File: src/rtl/sr_latch_driver.sv
// sr_latch_driver
//  Initiator for a gated SR latch. Raw set/clear requests are synchronized and
//  edge-detected. Each accepted request becomes a single S or R pulse with a
//  matching gate strobe. The latch Q is then read back to confirm the write.
//
//  Parameters
//   SYNC_STAGES  flops per input synchronizer (>= 2)
//   PULSE_W      cycles S_out/R_out/gate stay high per command (1..255)
//   TIMEOUT      CHECK cycles allowed for q_fb to match the target (1..255)
//
//  Ports
//   Clk, Reset         clock, asynchronous active-high reset
//   set_req, clr_req   raw asynchronous requests, active-high
//   q_fb               latch Q feedback, asynchronous
//   S_out, R_out, gate latch drive; gate is high exactly while S_out or R_out is high
//   busy               high whenever the FSM is not in IDLE
//   done               one-cycle pulse: write confirmed
//   conflict           one-cycle pulse: set and clear edges seen in the same cycle
//   err                sticky confirmation failure, cleared by the next accepted command
//   q_state            last confirmed latch value
//
//  Build option
//   SR_AUTO_RETRY_EN   when defined, the first CHECK timeout re-issues one full
//                      pulse with the same target; a second timeout is an error.
module sr_latch_driver #(
    parameter int unsigned SYNC_STAGES = 2,
    parameter int unsigned PULSE_W     = 4,
    parameter int unsigned TIMEOUT     = 8
) (
    input  logic Clk,
    input  logic Reset,
    input  logic set_req,
    input  logic clr_req,
    input  logic q_fb,
    output logic S_out,
    output logic R_out,
    output logic gate,
    output logic busy,
    output logic done,
    output logic conflict,
    output logic err,
    output logic q_state
);

    localparam int unsigned CNT_W = 8;

    typedef enum logic [1:0] {
        IDLE  = 2'd0,
        DRIVE = 2'd1,
        CHECK = 2'd2,
        ERROR = 2'd3
    } state_t;

    // Input synchronizers and edge history
    logic [SYNC_STAGES-1:0] set_sync;
    logic [SYNC_STAGES-1:0] clr_sync;
    logic [SYNC_STAGES-1:0] q_sync;
    logic                   set_prev;
    logic                   clr_prev;

    always_ff @(posedge Clk or posedge Reset) begin
        if (Reset) begin
            set_sync <= '0;
            clr_sync <= '0;
            q_sync   <= '0;
            set_prev <= 1'b0;
            clr_prev <= 1'b0;
        end else begin
            set_sync <= {set_sync[SYNC_STAGES-2:0], set_req};
            clr_sync <= {clr_sync[SYNC_STAGES-2:0], clr_req};
            q_sync   <= {q_sync[SYNC_STAGES-2:0], q_fb};
            set_prev <= set_sync[SYNC_STAGES-1];
            clr_prev <= clr_sync[SYNC_STAGES-1];
        end
    end

    logic set_edge_c;
    logic clr_edge_c;
    logic q_fb_s_c;

    assign set_edge_c = set_sync[SYNC_STAGES-1] & ~set_prev;
    assign clr_edge_c = clr_sync[SYNC_STAGES-1] & ~clr_prev;
    assign q_fb_s_c   = q_sync[SYNC_STAGES-1];

    // FSM state and datapath registers
    state_t           state;
    state_t           state_d;
    logic [CNT_W-1:0] cnt;
    logic [CNT_W-1:0] cnt_d;
    logic             target;
    logic             target_d;
    logic             err_d;
    logic             q_state_d;
    logic             done_d;
    logic             conflict_d;
    logic             drive_d;
    logic             s_d;
    logic             r_d;
    logic             busy_d;
`ifdef SR_AUTO_RETRY_EN
    logic             retry_used;
    logic             retry_used_d;
`endif

    always_ff @(posedge Clk or posedge Reset) begin
        if (Reset) begin
            state    <= IDLE;
            cnt      <= '0;
            target   <= 1'b0;
            S_out    <= 1'b0;
            R_out    <= 1'b0;
            gate     <= 1'b0;
            busy     <= 1'b0;
            done     <= 1'b0;
            conflict <= 1'b0;
            err      <= 1'b0;
            q_state  <= 1'b0;
`ifdef SR_AUTO_RETRY_EN
            retry_used <= 1'b0;
`endif
        end else begin
            state    <= state_d;
            cnt      <= cnt_d;
            target   <= target_d;
            S_out    <= s_d;
            R_out    <= r_d;
            gate     <= drive_d;
            busy     <= busy_d;
            done     <= done_d;
            conflict <= conflict_d;
            err      <= err_d;
            q_state  <= q_state_d;
`ifdef SR_AUTO_RETRY_EN
            retry_used <= retry_used_d;
`endif
        end
    end

    // Next-state and next-output logic; outputs follow the next state so they
    // line up with the state they belong to.
    always_comb begin
        state_d    = state;
        cnt_d      = cnt;
        target_d   = target;
        err_d      = err;
        q_state_d  = q_state;
        done_d     = 1'b0;
        conflict_d = 1'b0;
`ifdef SR_AUTO_RETRY_EN
        retry_used_d = retry_used;
`endif

        case (state)
            IDLE: begin
                if (set_edge_c && clr_edge_c) begin
                    conflict_d = 1'b1;
                end else if (set_edge_c || clr_edge_c) begin
                    state_d  = DRIVE;
                    target_d = set_edge_c;
                    cnt_d    = CNT_W'(PULSE_W);
                    err_d    = 1'b0;
`ifdef SR_AUTO_RETRY_EN
                    retry_used_d = 1'b0;
`endif
                end
            end

            DRIVE: begin
                cnt_d = cnt - CNT_W'(1);
                if (cnt <= CNT_W'(1)) begin
                    state_d = CHECK;
                    cnt_d   = CNT_W'(TIMEOUT);
                end
            end

            CHECK: begin
                if (q_fb_s_c == target) begin
                    done_d    = 1'b1;
                    q_state_d = target;
                    state_d   = IDLE;
                end else if (cnt <= CNT_W'(1)) begin
`ifdef SR_AUTO_RETRY_EN
                    if (!retry_used) begin
                        state_d      = DRIVE;
                        cnt_d        = CNT_W'(PULSE_W);
                        retry_used_d = 1'b1;
                    end else begin
                        state_d = ERROR;
                    end
`else
                    state_d = ERROR;
`endif
                end else begin
                    cnt_d = cnt - CNT_W'(1);
                end
            end

            ERROR: begin
                err_d   = 1'b1;
                state_d = IDLE;
            end

            default: begin
                state_d = IDLE;
            end
        endcase

        // S and R are derived from one drive flag so they can never overlap
        drive_d = (state_d == DRIVE);
        s_d     = drive_d & target_d;
        r_d     = drive_d & ~target_d;
        busy_d  = (state_d != IDLE);
    end

endmodule
File: config.mk
export PLATFORM = asap7
export DESIGN_NAME = sr_latch_driver
export DESIGN_NICKNAME = d
export VERILOG_FILES = /design/src/rtl/sr_latch_driver.sv
export SDC_FILE = /design/constraint.sdc
export NUM_CORES = 1
export LEC_CHECK = 0
export BUFFER_PORTS_ARGS = -buffer_cell BUFx4_ASAP7_75t_R
export CAP_MARGIN = 10
export CORE_AREA = 1 1 9.7 9.9
export CORNER = TC
export CTS_CLUSTER_DIAMETER = 8
export DETAILED_ROUTE_END_ITERATION = 16
export DIE_AREA = 0 0 10.7 10.9
export HOLD_SLACK_MARGIN = 2.0
export PLACE_DENSITY = 0.49
export SKIP_CTS_REPAIR_TIMING = 1
export SYNTH_ARGS = -nofsm -noshare
export SYNTH_HDL_FRONTEND = slang
export SYNTH_SLANG_ARGS = --single-unit
File: constraint.sdc
# times in ps, capacitances in fF
create_clock -name Clk -period 300 [get_ports Clk]
set_input_delay 0 -clock Clk [delete_from_list [all_inputs] [get_ports Clk]]
set_output_delay 0 -clock Clk [all_outputs]
set_load 2 [all_outputs]
File: asap7_excerpts/config.mk
# Excerpt of asap7/config.mk
# A value set with ?= is a default, which the design's own settings replace.
export DONT_USE_CELLS          = *x1p*_ASAP7* *xp*_ASAP7*
export DONT_USE_CELLS          += SDF* ICG*
export PLACE_DENSITY ?= 0.60
export MIN_ROUTING_LAYER       ?= M2
export MIN_CLK_ROUTING_LAYER   ?= M4
export MAX_ROUTING_LAYER       ?= M7
File: asap7_excerpts/tech.lef
# Excerpt of asap7/lef/asap7_tech_1x_201209.lef
LAYER M2
  TYPE ROUTING ;
  DIRECTION HORIZONTAL ;
  WIDTH 0.018 ;
  PITCH 0.045 0.036 ;
END M2
LAYER M3
  TYPE ROUTING ;
  DIRECTION VERTICAL ;
  PITCH 0.036 ;
  WIDTH 0.018 ;
END M3
LAYER M4
  TYPE ROUTING ;
  DIRECTION HORIZONTAL ;
  PITCH 0.048 ;
  WIDTH 0.024 ;
END M4
LAYER M5
  TYPE ROUTING ;
  DIRECTION VERTICAL ;
  PITCH 0.048 ;
  WIDTH 0.024 ;
END M5
LAYER M6
  TYPE ROUTING ;
  DIRECTION HORIZONTAL ;
  PITCH 0.064 ;
  WIDTH 0.032 ;
END M6
LAYER M7
  TYPE ROUTING ;
  DIRECTION VERTICAL ;
  PITCH 0.064 ;
  WIDTH 0.032 ;
  TYPE ROUTING ;
  DIRECTION VERTICAL ;
END M7
# Excerpt of asap7/lef/asap7sc7p5t_28_R_1x_220121a.lef
SITE asap7sc7p5t
  CLASS CORE ;
  SIZE 0.054 BY 0.270 ;
END asap7sc7p5t
File: asap7_excerpts/setRC.tcl
# Excerpt of asap7/setRC.tcl
# Resistance in kohm and capacitance in fF, per um of wire. Final timing uses extracted values instead.
set_layer_rc -layer M2 -resistance 4.62311E-02 -capacitance 1.84542E-01
set_layer_rc -layer M3 -resistance 3.63251E-02 -capacitance 1.53955E-01
set_layer_rc -layer M4 -resistance 2.03083E-02 -capacitance 1.89434E-01
set_layer_rc -layer M5 -resistance 1.93005E-02 -capacitance 1.71593E-01
set_layer_rc -layer M6 -resistance 1.18619E-02 -capacitance 1.76146E-01
set_layer_rc -layer M7 -resistance 1.25311E-02 -capacitance 1.47030E-01
set_wire_rc -signal -resistance 3.23151E-02 -capacitance 1.73323E-01
set_wire_rc -clock -resistance 5.13971E-02 -capacitance 1.44549E-01
File: asap7_excerpts/cells.lib
/* Parts of the Liberty data used for synthesis and timing (excerpt, values as in the source).
   Cells: for some kinds of gate, the type with the most instances after synthesis of run 1. It also
   covers part of the worst setup path after layout of run 1. Some of that path's arcs have their
   delay table, in full. Of an arc's conditions, only those that set its delay on the path are kept.
   All files have the units and conditions of the first. Other cells, attributes and tables are
   omitted. */
/* asap7/lib/NLDM/asap7sc7p5t_AO_RVT_TT_nldm_211120.lib.gz */
library (asap7sc7p5t_AO_RVT_TT_nldm_211120) {
  delay_model : table_lookup;
  capacitive_load_unit (1,ff);
  leakage_power_unit : "1pW";
  time_unit : "1ps";
  voltage_unit : "1V";
  nom_temperature : 25;
  nom_voltage : 0.7;
  operating_conditions (PVT_0P7V_25C) {
    process : 1;
    temperature : 25;
    voltage : 0.7;
  }
  cell (AO21x1_ASAP7_75t_R) {
    area : 0.08748;
    leakage_power () {
      value : 121.333;
    }
    pin (Y) {
      direction : output;
      function : "(A1 * A2) + (B)";
    }
    pin (A1) {
      direction : input;
      capacitance : 0.556025;
    }
    pin (A2) {
      direction : input;
      capacitance : 0.57002;
    }
    pin (B) {
      direction : input;
      capacitance : 0.570737;
    }
  }
}
/* asap7/lib/NLDM/asap7sc7p5t_INVBUF_RVT_TT_nldm_220122.lib.gz */
library (asap7sc7p5t_INVBUF_RVT_TT_nldm_211120) {
  lu_table_template (delay_template_7x7_x1) {
    variable_1 : input_net_transition;
    variable_2 : total_output_net_capacitance;
  }
  cell (BUFx3_ASAP7_75t_R) {
    area : 0.08748;
    pin (Y) {
      direction : output;
      function : "A";
      timing () {
        related_pin : "A";
        timing_sense : positive_unate;
        timing_type : combinational;
        cell_fall (delay_template_7x7_x1) {
          index_1 ("5, 10, 20, 40, 80, 160, 320");
          index_2 ("1.44, 2.88, 5.76, 11.52, 23.04, 46.08, 92.16");
          values ( \
            "16.6395, 18.8667, 22.6254, 29.2754, 41.9648, 67.0208, 116.975", \
            "18.3329, 20.5664, 24.3236, 30.9962, 43.6936, 68.7655, 118.733", \
            "22.0225, 24.2364, 27.9728, 34.4761, 47.1618, 72.2073, 122.171", \
            "28.2286, 30.5576, 34.4179, 41.1153, 53.6814, 78.6843, 128.637", \
            "36.802, 39.3076, 43.3931, 50.3196, 63.009, 88.0221, 137.98", \
            "48.5232, 51.374, 55.7983, 62.9923, 75.8811, 100.929, 150.946", \
            "64.3952, 67.6884, 72.6856, 80.5673, 93.6845, 118.575, 168.232" \
          );
        }
      }
    }
    pin (A) {
      direction : input;
      capacitance : 0.62959;
    }
  }
  cell (INVx1_ASAP7_75t_R) {
    area : 0.04374;
    leakage_power () {
      value : 51.1588;
    }
    pin (Y) {
      direction : output;
      function : "!A";
    }
    pin (A) {
      direction : input;
      capacitance : 0.619928;
    }
  }
}
/* asap7/lib/NLDM/asap7sc7p5t_OA_RVT_TT_nldm_211120.lib.gz */
library (asap7sc7p5t_OA_RVT_TT_nldm_211120) {
  lu_table_template (delay_template_7x7_x1) {
    variable_1 : input_net_transition;
    variable_2 : total_output_net_capacitance;
  }
  cell (OA21x2_ASAP7_75t_R) {
    area : 0.10206;
    pin (Y) {
      direction : output;
      function : "(A1 * B) + (A2 * B)";
      timing () {
        related_pin : "B";
        timing_sense : positive_unate;
        timing_type : combinational;
        when : "(A1 * !A2)";
        cell_fall (delay_template_7x7_x1) {
          index_1 ("5, 10, 20, 40, 80, 160, 320");
          index_2 ("1.44, 2.88, 5.76, 11.52, 23.04, 46.08, 92.16");
          values ( \
            "16.9089, 19.8966, 25.0504, 34.6623, 53.4749, 90.9577, 165.795", \
            "18.7101, 21.695, 26.8477, 36.534, 55.3382, 92.8392, 167.642", \
            "22.3075, 25.2924, 30.4652, 40.0904, 58.9273, 96.4172, 171.268", \
            "28.3945, 31.4929, 36.7573, 46.3906, 65.257, 102.726, 177.593", \
            "36.7889, 40.1235, 45.6043, 55.4034, 74.2957, 111.751, 186.578", \
            "48.1863, 51.918, 57.7729, 67.7989, 86.6876, 124.128, 198.964", \
            "63.6884, 67.9923, 74.4557, 84.8882, 103.901, 141.344, 216.153" \
          );
        }
      }
    }
    pin (A1) {
      direction : input;
      capacitance : 0.554684;
    }
    pin (A2) {
      direction : input;
      capacitance : 0.584891;
    }
    pin (B) {
      direction : input;
      capacitance : 0.572654;
    }
  }
}
/* asap7/lib/NLDM/asap7sc7p5t_SEQ_RVT_TT_nldm_220123.lib */
library (asap7sc7p5t_SEQ_RVT_TT_nldm_220123) {
  cell (DFFASRHQNx1_ASAP7_75t_R) {
    area : 0.37908;
    leakage_power () {
      value : 288.555;
    }
    pin (QN) {
      direction : output;
      function : "IQN";
    }
    pin (CLK) {
      direction : input;
      capacitance : 0.462899;
    }
    pin (D) {
      direction : input;
      capacitance : 0.561679;
    }
    pin (RESETN) {
      direction : input;
      capacitance : 0.73979;
    }
    pin (SETN) {
      direction : input;
      capacitance : 1.07945;
    }
    ff (IQN,IQNN) {
      clear : "!SETN";
      clocked_on : "CLK";
      next_state : "!D";
      preset : "!RESETN";
    }
  }
}
/* asap7/lib/NLDM/asap7sc7p5t_SIMPLE_RVT_TT_nldm_211120.lib.gz */
library (asap7sc7p5t_SIMPLE_RVT_TT_nldm_211120) {
  lu_table_template (delay_template_7x7_x1) {
    variable_1 : input_net_transition;
    variable_2 : total_output_net_capacitance;
  }
  cell (OR3x2_ASAP7_75t_R) {
    area : 0.10206;
    pin (Y) {
      direction : output;
      function : "(A) + (B) + (C)";
      timing () {
        related_pin : "A";
        timing_sense : positive_unate;
        timing_type : combinational;
        cell_fall (delay_template_7x7_x1) {
          index_1 ("5, 10, 20, 40, 80, 160, 320");
          index_2 ("1.44, 2.88, 5.76, 11.52, 23.04, 46.08, 92.16");
          values ( \
            "32.7039, 36.8597, 43.4766, 54.4898, 74.2525, 112.086, 187.126", \
            "33.7631, 37.9103, 44.5326, 55.5677, 75.3461, 113.181, 188.191", \
            "36.3587, 40.5017, 47.1283, 58.1856, 77.9579, 115.821, 190.845", \
            "42.4764, 46.6006, 53.2146, 64.2504, 84.0302, 121.874, 196.896", \
            "52.5045, 56.7362, 63.5344, 74.794, 94.5942, 132.389, 207.349", \
            "66.9713, 71.4375, 78.422, 89.8172, 109.93, 147.933, 222.669", \
            "87.2224, 92.1889, 99.6189, 111.441, 131.646, 169.746, 245.161" \
          );
        }
      }
    }
    pin (A) {
      direction : input;
      capacitance : 0.59146;
    }
    pin (B) {
      direction : input;
      capacitance : 0.551112;
    }
    pin (C) {
      direction : input;
      capacitance : 0.58047;
    }
  }
}
# After elaboration in Yosys (flattened, before gate mapping)
# Index checks and enable logic that the tools add are counted.
dict set report classes {
  add_sub_neg 1
  n_lt_le_gt_ge 1
  n_eq_ne 9
  mux 22
  bitwise_logic 7
  n_reduce_logical 9
}
# cell n
set op_table {}
lappend op_table {{2-to-1 mux 8 bit} 5}
lappend op_table {{one-hot mux 8 bit (3 select lines)} 1}
lappend op_table {{2-to-1 mux 2 bit} 5}
lappend op_table {{2-to-1 mux 1 bit} 9}
lappend op_table {{less-or-equal comparator 8 x 1 -> 1 bit, second input constant} 1}
lappend op_table {{inequality test 2 bit, second input constant} 4}
lappend op_table {{one-hot mux 2 bit (4 select lines)} 1}
lappend op_table {{subtractor 8 x 1 -> 8 bit, second input constant} 1}
lappend op_table {{AND reduction 5 bit} 1}
lappend op_table {{AND 1 bit} 4}
lappend op_table {{== test 2 x 1 -> 1 bit, second input constant} 2}
lappend op_table {{== test 2 bit, second input constant} 2}
lappend op_table {{nonzero test 2 bit} 2}
lappend op_table {{inverter 1 bit} 3}
lappend op_table {{AND reduction 3 bit} 1}
lappend op_table {{nonzero test 3 bit} 1}
lappend op_table {{logical NOT 2 bit} 1}
lappend op_table {{one-hot mux 1 bit (2 select lines)} 1}
lappend op_table {{AND reduction 2 bit} 1}
lappend op_table {{== test 1 bit} 1}
lappend op_table {{logical AND 1 bit} 1}
lappend op_table {{logical OR 1 bit} 1}
dict set report totals {
  register_bits 27
  elab_cells 65
}

# Longest topological paths before layout
# Gate-level depths: netlist of run 1.
dict set report logic_depth {
  ltp_word 8
  mapped_depth 7
}

# Worst setup path before layout of run 1
# Ideal clock, no wire load.
dict set report synth_path {
  kind {reg2reg}
  start {reg set_sync[1]}
  end {reg cnt[2]}
  arrival_ps 258.1
  required_time_ps 271.7
  slack_ps 13.6
  stages_incl_launch_ff 8
  synth_period_minus_slack_ps 286.4
  cell_sequence {DFFASRHQNx1 -> INVx4 -> OA211x2 -> OA21x2 -> OR3x2 -> BUFx12f -> OA211x2 -> OAI22x1}
}
dict set report synth_between {
  elab_chain_cells 4
}
# item line
set synth_lines {}
lappend synth_lines {{start, declared} 55} ;# logic [SYNC_STAGES-1:0] set_sync;
lappend synth_lines {{start signal, assigned} 69} ;# set_sync <= {set_sync[SYNC_STAGES-2:0], set_req};
lappend synth_lines {{AND 1 bit *} 81} ;# assign set_edge_c = set_sync[SYNC_STAGES-1] & ~set_prev;
lappend synth_lines {{logical OR 1 bit or logical AND 1 bit (tied branches)} {157, 155}}
lappend synth_lines {{inequality test 2 bit (no source line)} --}
lappend synth_lines {{AND reduction 5 bit (no source line) *} --}
lappend synth_lines {{end signal, assigned} 123} ;# cnt <= cnt_d;
lappend synth_lines {{end, declared} 88} ;# logic [CNT_W-1:0] cnt;
# Every way passes the cells marked *; elsewhere a longest branch is shown, timed or not.
# A chain may end at the register's enable or synchronous reset.

# Worst setup path after layout of run 1
dict set report layout_path {
  start {reg set_sync[1]}
  end {reg cnt[7]}
}
# The elaborated chain is that of the path after synthesis.

# Cells and area after synthesis of run 1, for the excerpt's cell types
# cell n area_um2
set synth_cell_usage {}
lappend synth_cell_usage {DFFASRHQNx1 27 10.235}
lappend synth_cell_usage {INVx1 18 0.787}
lappend synth_cell_usage {AO21x1 15 1.312}
lappend synth_cell_usage {OA21x2 5 0.510}
lappend synth_cell_usage {OR3x2 1 0.102}
lappend synth_cell_usage {{other types (21)} 50 5.132}
lappend synth_cell_usage {{all cells} 116 18.079}

# Cell delays on the worst setup path of the routed design of run 1
# Loads are pin plus wire capacitance. Wire resistance can move a delay away from a plain table lookup.
dict set report layout_path_start {
  kind {reg2reg}
  launch_clk_at_ps 51.2
}
# cell arc edges input_wire_delay_ps input_slew_ps output_load_fF arc_delay_ps
set layout_path_arcs {}
lappend layout_path_arcs {DFFASRHQNx1 {CLK -> QN} {rise -> rise} 0.0 46.5 4.23 83.4}
lappend layout_path_arcs {INVx4 {A -> Y} {rise -> fall} 0.3 52.3 1.87 12.0}
lappend layout_path_arcs {OA211x2 {B -> Y} {fall -> fall} 0.1 13.4 0.57 35.5}
lappend layout_path_arcs {OA21x2 {A1 -> Y} {fall -> fall} 0.0 12.5 2.59 28.4}
lappend layout_path_arcs {OR3x2 {A -> Y} {fall -> fall} 0.2 15.5 7.23 48.2}
lappend layout_path_arcs {BUFx3 {A -> Y} {fall -> fall} 1.1 36.1 5.46 32.3}
lappend layout_path_arcs {OA21x2 {B -> Y} {fall -> fall} 0.9 18.5 1.13 21.1}
lappend layout_path_arcs {NOR2x1 {B -> Y} {fall -> rise} 0.1 10.7 0.84 10.4}
dict set report layout_path_end {
  arrival_ps 325.5
  required_time_ps 334.2
  slack_ps 8.7
}

==> flow_metrics.py, run 1 <==
metrics = {
    "yosys": {
        "synth_fa_ha_area_share_pct": 0,
        "avgSynthCellArea_um2": 0.156,
        "synthSimpleGateAreaFrac_pct": 16.0,
        "yosysUniqueCellTypes": 26,
        "ys_ff_latch": 27,
        "synth_compound_area_share_pct": 18.8,
        "synth.yosys.warnings": 1,
        "yosysSeqAreaShare_pct": 56.6,
        "synth_comb_area_leader": "compound AO/OA/AOI/OAI gates",
        "netlist_instances": 116,
        "syn_area_um2": 18.1,
        "yosys.area_share.xor_xnor_pct": 0.887,
    },
    "setup_path": {
        "cp-end-kind": "flop",
        "cp.required_ps": 334,
        "crit_path_start": "set_sync[1]",
        "cp_data_arrival_time_ps": 326,
        "cp-start-kind": "flop",
        "r2r-start": "set_sync[1]",
        "worstPathMaxFanout": 9,
        "worstSetupPathType": "flop to flop",
    },
    "clocking": {
        "clock_latency_ps": 52,
        "cts_buffer_depth": 2,
        "cts_sinks": 27,
        "h-tree-depth": 1,
        "clkTransAtPathRegs_ps": 47,
        "clockRootBuffer": "BUFx2",
        "cts_buffers": 3,
        "cts_tree": "done",
    },
    "layout": {
        "drive_gt1_share_pct": 32.7,
        "stdcell_area_um2": 23.5,
        "syn_to_final_growth_pct": 30.2,
        "post-route-util_pct": 31.5,
        "multi_input_area_um2": 6.46,
        "layout_common_cells": "27 x DFFASRHQNx1, 27 x TIEHIx1, 18 x INVx1, 15 x AO21x1, 15 x BUFx2",
        "nNetsFinal": 177,
        "nFillCells": 361,
        "regArea_um2": 10.2,
        "diodes": 0,
    },
    "floorplan": {
        "coreArea_um2": 74.6,
        "num_io_pins": 13,
        "dieArea_um2": 117,
        "start_util_pct": 24.2,
        "die_x_um": 10.7,
        "row_count": 32,
        "die_y_um": 10.9,
    },
    "placed_design": {
        "gp_congestion": 0.504,
        "port_buffers": 12,
        "pre_cts_slack_ps": 15.8,
        "placedInstanceArea_um2": 22.2,
        "place_hpwl_um": 217,
    },
    "route": {
        "wire_per_inst_um": 1.26,
        "wl_m4_um": 18,
        "drt-m2-wl_um": 130,
        "drt_iter0_markers": 47,
        "remaining_drc_errors": 0,
        "dr.pass1.iters": 2,
        "wirelength_um": 296,
        "via_per_inst": 5.09,
        "vias": 1196,
        "wl_m3_um": 144,
        "ant_nets": 0,
    },
    "pwr": {
        "p_per_area_mw_per_mm2": 18200,
        "p_leak_uw": 0.0147,
        "peakVddDrop_v": 0.00319,
    },
    "min_path": {
        "worst_hold_path_type": "input port to async pin",
    },
    "sta": {
        "period_share_pct": 97.1,
        "hold_slack_ps": 4.57,
        "setup_viol": 0,
        "min_period_ps": 291,
        "setup_slack_ps": 8.74,
        "timing.fmax_ghz": 3.43,
        "tightest_slew_ps": 230,
        "drv_slew": 0,
        "hold_viol": 0,
        "slew_headroom_pct": 28.0,
        "clock_skew_ps": 6.04,
    },
    "global_routing": {
        "grt_pass1_vias": 1082,
        "grt_pass1_wl_um": 485,
        "grt_overflow": 0,
        "track_usage_pct": 3.09,
        "grt_max_degree": 28,
    },
    "job": {
        "cap_violations": 0,
    },
    "outcome": {
        "status": "finished clean",
    },
}
## synth_stat cells
master / count / share of area [%]
OR2x2: 1 / 0.48
AOI21x1: 5 / 3.2
OAI22x1: 2 / 1.6
OR4x2: 1 / 0.65
OR3x2: 1 / 0.56
NOR3x1: 1 / 0.89
OR3x1: 3 / 1.5
INVx4: 1 / 0.48
AND3x2: 1 / 0.56
INVx1: 18 / 4.4
OAI21x1: 1 / 0.65
AND3x1: 5 / 2.4
NAND2x1: 6 / 2.9
OA21x2: 5 / 2.8
AND5x1: 1 / 0.65
TIEHIx1: 1 / 0.24
AO21x1: 15 / 7.3
XOR2x2: 1 / 0.89
OA211x2: 5 / 3.2
BUFx2: 2 / 0.81
AND4x1: 2 / 1.1
DFFASRHQNx1: 27 / 57
INVx2: 1 / 0.32
BUFx12f: 1 / 1.5
NOR2x1: 2 / 0.97
AND2x2: 7 / 3.4
## path summary, 6_finish.rpt
check | end | slack [ps] | cells past startpoint
hold / removal | q_sync[0] | 5 | 2
setup / recovery | cnt[7] | 9 | 7
setup reg to reg | cnt[7] | 9 | 7
max in group asynchronous | err | 253 | 2
min in group Clk | clr_sync[0] | 15 | 5
hold reg to reg | clr_sync[1] | 45 | 1
## metal layers
layer / vias to the layer above / GRT usage [%] / share of wire (%)
M2: 686 / 7.39 / 44
M5: 0 / 0.637 / 0.68
M7: - / 0 / 0
M4: 6 / 1.20 / 6.1
M6: 0 / 0 / 0
M1: 466 / - / -
M3: 38 / 5.89 / 49
## state kept, by name, indices dropped and copies added, names as in the netlist, 2 cells and up
register / count
clr_sync: 2
set_sync: 2
state: 2
cnt: 8
q_sync: 2
## stage by stage
stage	total power, uW	std cells	setup TNS (ps)
floorplan	341	142	0
CTS	429	223	0
detailed placement	374	219	0
finish	428	235	0
global placement	372	219	0
global route	446	235	-0.104
## area by class of cell
type	instances	area share, %
Clock buffer	4	1.80
Inverter	20	3.96
Multi-Input combinational cell	65	27.4
Sequential cell	27	43.5
Tap cell	64	7.93
Tie cell	27	5.02
Timing Repair Buffer	28	10.4
## kinds of logic (layout without fill, tap and decap cells)
| group | count (synthesis) | count (layout) |
|---|---|---|
| XOR/XNOR | 1 | 1 |
| buffers and inverters | 23 | 52 |
| AO/OA/AOI/OAI | 33 | 33 |
| AND/OR/NAND/NOR | 31 | 31 |
| flip-flops | 27 | 27 |
| other | 1 | 27 |
## report_power, final
part           switching (uW)  total [uW]  internal (uW)
clock                    31.7        56.0           24.4
combinational             110         222            112
sequential               23.3         150            127
## critical path, stage by stage, from the launching register on
cell and delay, ps:
DFFASRHQNx1 83, INVx4 12, OA211x2 36, OA21x2 28
OR3x2 48, BUFx3 32, OA21x2 21, NOR2x1 10
Note: power is estimated with default switching activity, not from simulation.
==> run 2, diff against run 1 <==
RECOVER_POWER = 100   (was unset)
==> flow_metrics.py, run 2 (synthesis results as in run 1) <==
metrics = {
    "layout": {
        "nFillCells": 361,
        "largest-register": "cnt",
        "nNetsFinal": 177,
        "layout_common_cells": "27 x DFFASRHQNx1, 27 x TIEHIx1, 18 x INVx1, 16 x BUFx2, 15 x AO21x1",
        "largest_reg_flops": 8,
        "drive_gt1_share_pct": 32.2,
        "regArea_um2": 10.2,
        "multi_input_area_um2": 6.44,
        "syn_to_final_growth_pct": 30.1,
        "diodes": 0,
    },
    "sta": {
        "hold_viol": 0,
        "drv_slew": 0,
        "clock_skew_ps": 6.04,
        "setup_slack_ps": 8.73,
        "hold_slack_ps": 4.57,
        "slew_headroom_pct": 28.0,
        "final.setup.tns_ps": 0,
        "min_period_ps": 291,
        "setup_viol": 0,
        "period_share_pct": 97.1,
        "timing.fmax_ghz": 3.43,
        "tightest_slew_ps": 230,
    },
    "global_routing": {
        "grt_pass1_wl_um": 485,
        "grt_pass1_vias": 1082,
        "grt_overflow": 0,
        "grt_max_degree": 28,
        "track_usage_pct": 3.09,
    },
    "placed_design": {
        "gp_congestion": 0.504,
        "place_hpwl_um": 217,
        "pre_cts_slack_ps": 15.8,
        "port_buffers": 12,
    },
    "route": {
        "remaining_drc_errors": 0,
        "wl_m3_um": 144,
        "drt-m2-wl_um": 130,
        "wirelength_um": 296,
        "drt_iter0_markers": 47,
        "ant_nets": 0,
        "dr.max_layer_used": "M5",
        "via_per_inst": 5.09,
        "vias": 1196,
        "dr.pass1.iters": 2,
        "wire_per_inst_um": 1.26,
        "wl_m4_um": 18,
    },
    "clocking": {
        "clkTransAtPathRegs_ps": 47,
        "clockRootBuffer": "BUFx2",
        "cts_buffer_depth": 2,
        "clock_latency_ps": 52,
        "h-tree-depth": 1,
        "cts_tree": "done",
        "cts_buffers": 3,
        "cts_sinks": 27,
    },
    "setup_path": {
        "crit_chain": "INVx4, OA211x2, OA21x2, OR3x2, BUFx3, OA21x2, NOR2x1",
        "cpPeakStageDelay_ps": 83,
        "worstPathMaxFanout": 9,
        "cp.required_ps": 334,
        "crit_family": "compound AO/OA/AOI/OAI gates",
        "cp_data_arrival_time_ps": 326,
        "path_buf_inv": 2,
        "rrSetupSlack_ps": 9,
        "cpMostUsedCell": "OA21x2",
        "worstSetupPathType": "flop to flop",
        "cp-start-kind": "flop",
        "cp-end-kind": "flop",
        "critPathSlowestCell": "DFFASRHQNx1",
    },
    "floorplan": {
        "die_y_um": 10.9,
        "row_count": 32,
        "num_io_pins": 13,
        "die_x_um": 10.7,
        "coreArea_um2": 74.6,
        "dieArea_um2": 117,
        "start_util_pct": 24.2,
    },
    "pwr": {
        "peakVddDrop_v": 0.00319,
        "p_per_area_mw_per_mm2": 18100,
        "p_leak_uw": 0.0146,
    },
    "min_path": {
        "worst_hold_path_type": "input port to async pin",
    },
    "outcome": {
        "status": "finished clean",
    },
    "job": {
        "cap_violations": 0,
    },
}
-- run 2: report_power, final --
part | internal [uW] | switching (uW) | total [uW]
Combinational | 110 | 110 | 220
Sequential | 127 | 23.3 | 150
Clock | 24.4 | 31.7 | 56.0
-- run 2: layout make-up --
class	instances	area share, %
inverters	20	3.97
repair buffers	28	10.4
well taps	64	7.94
flip-flops and latches	27	43.5
clock buffers	4	1.80
tie cells	27	5.02
multi-input cells	65	27.4
-- run 2: worst paths after layout --
kind                              from          end  cells after the start
max in group asynchronous        Reset          err                      2
hold / removal                   Reset    q_sync[0]                      2
hold reg to reg            clr_sync[0]  clr_sync[1]                      1
min in group Clk               clr_req  clr_sync[0]                      5
setup / recovery           set_sync[1]       cnt[7]                      7
setup reg to reg           set_sync[1]       cnt[7]                      7
-- run 2: per-layer routing --
metal,vias to the layer above,global-route usage (%)
M1,466,-
M2,686,7.39
M3,38,5.89
M4,6,1.20
M5,0,0.637
M6,0,0
M7,-,0
-- run 2: stage by stage --
step / instances / utilization, % / cell area (um2) / total power, uW
floorplan: 142 / - / 19.2 / 341
CTS: 223 / 30.4 / 22.7 / 429
global route: 235 / 31.5 / 23.5 / 444
finish: 235 / 31.5 / 23.5 / 426
detailed placement: 219 / 29.8 / 22.2 / 374
global placement: 219 / 29.8 / 22.2 / 372
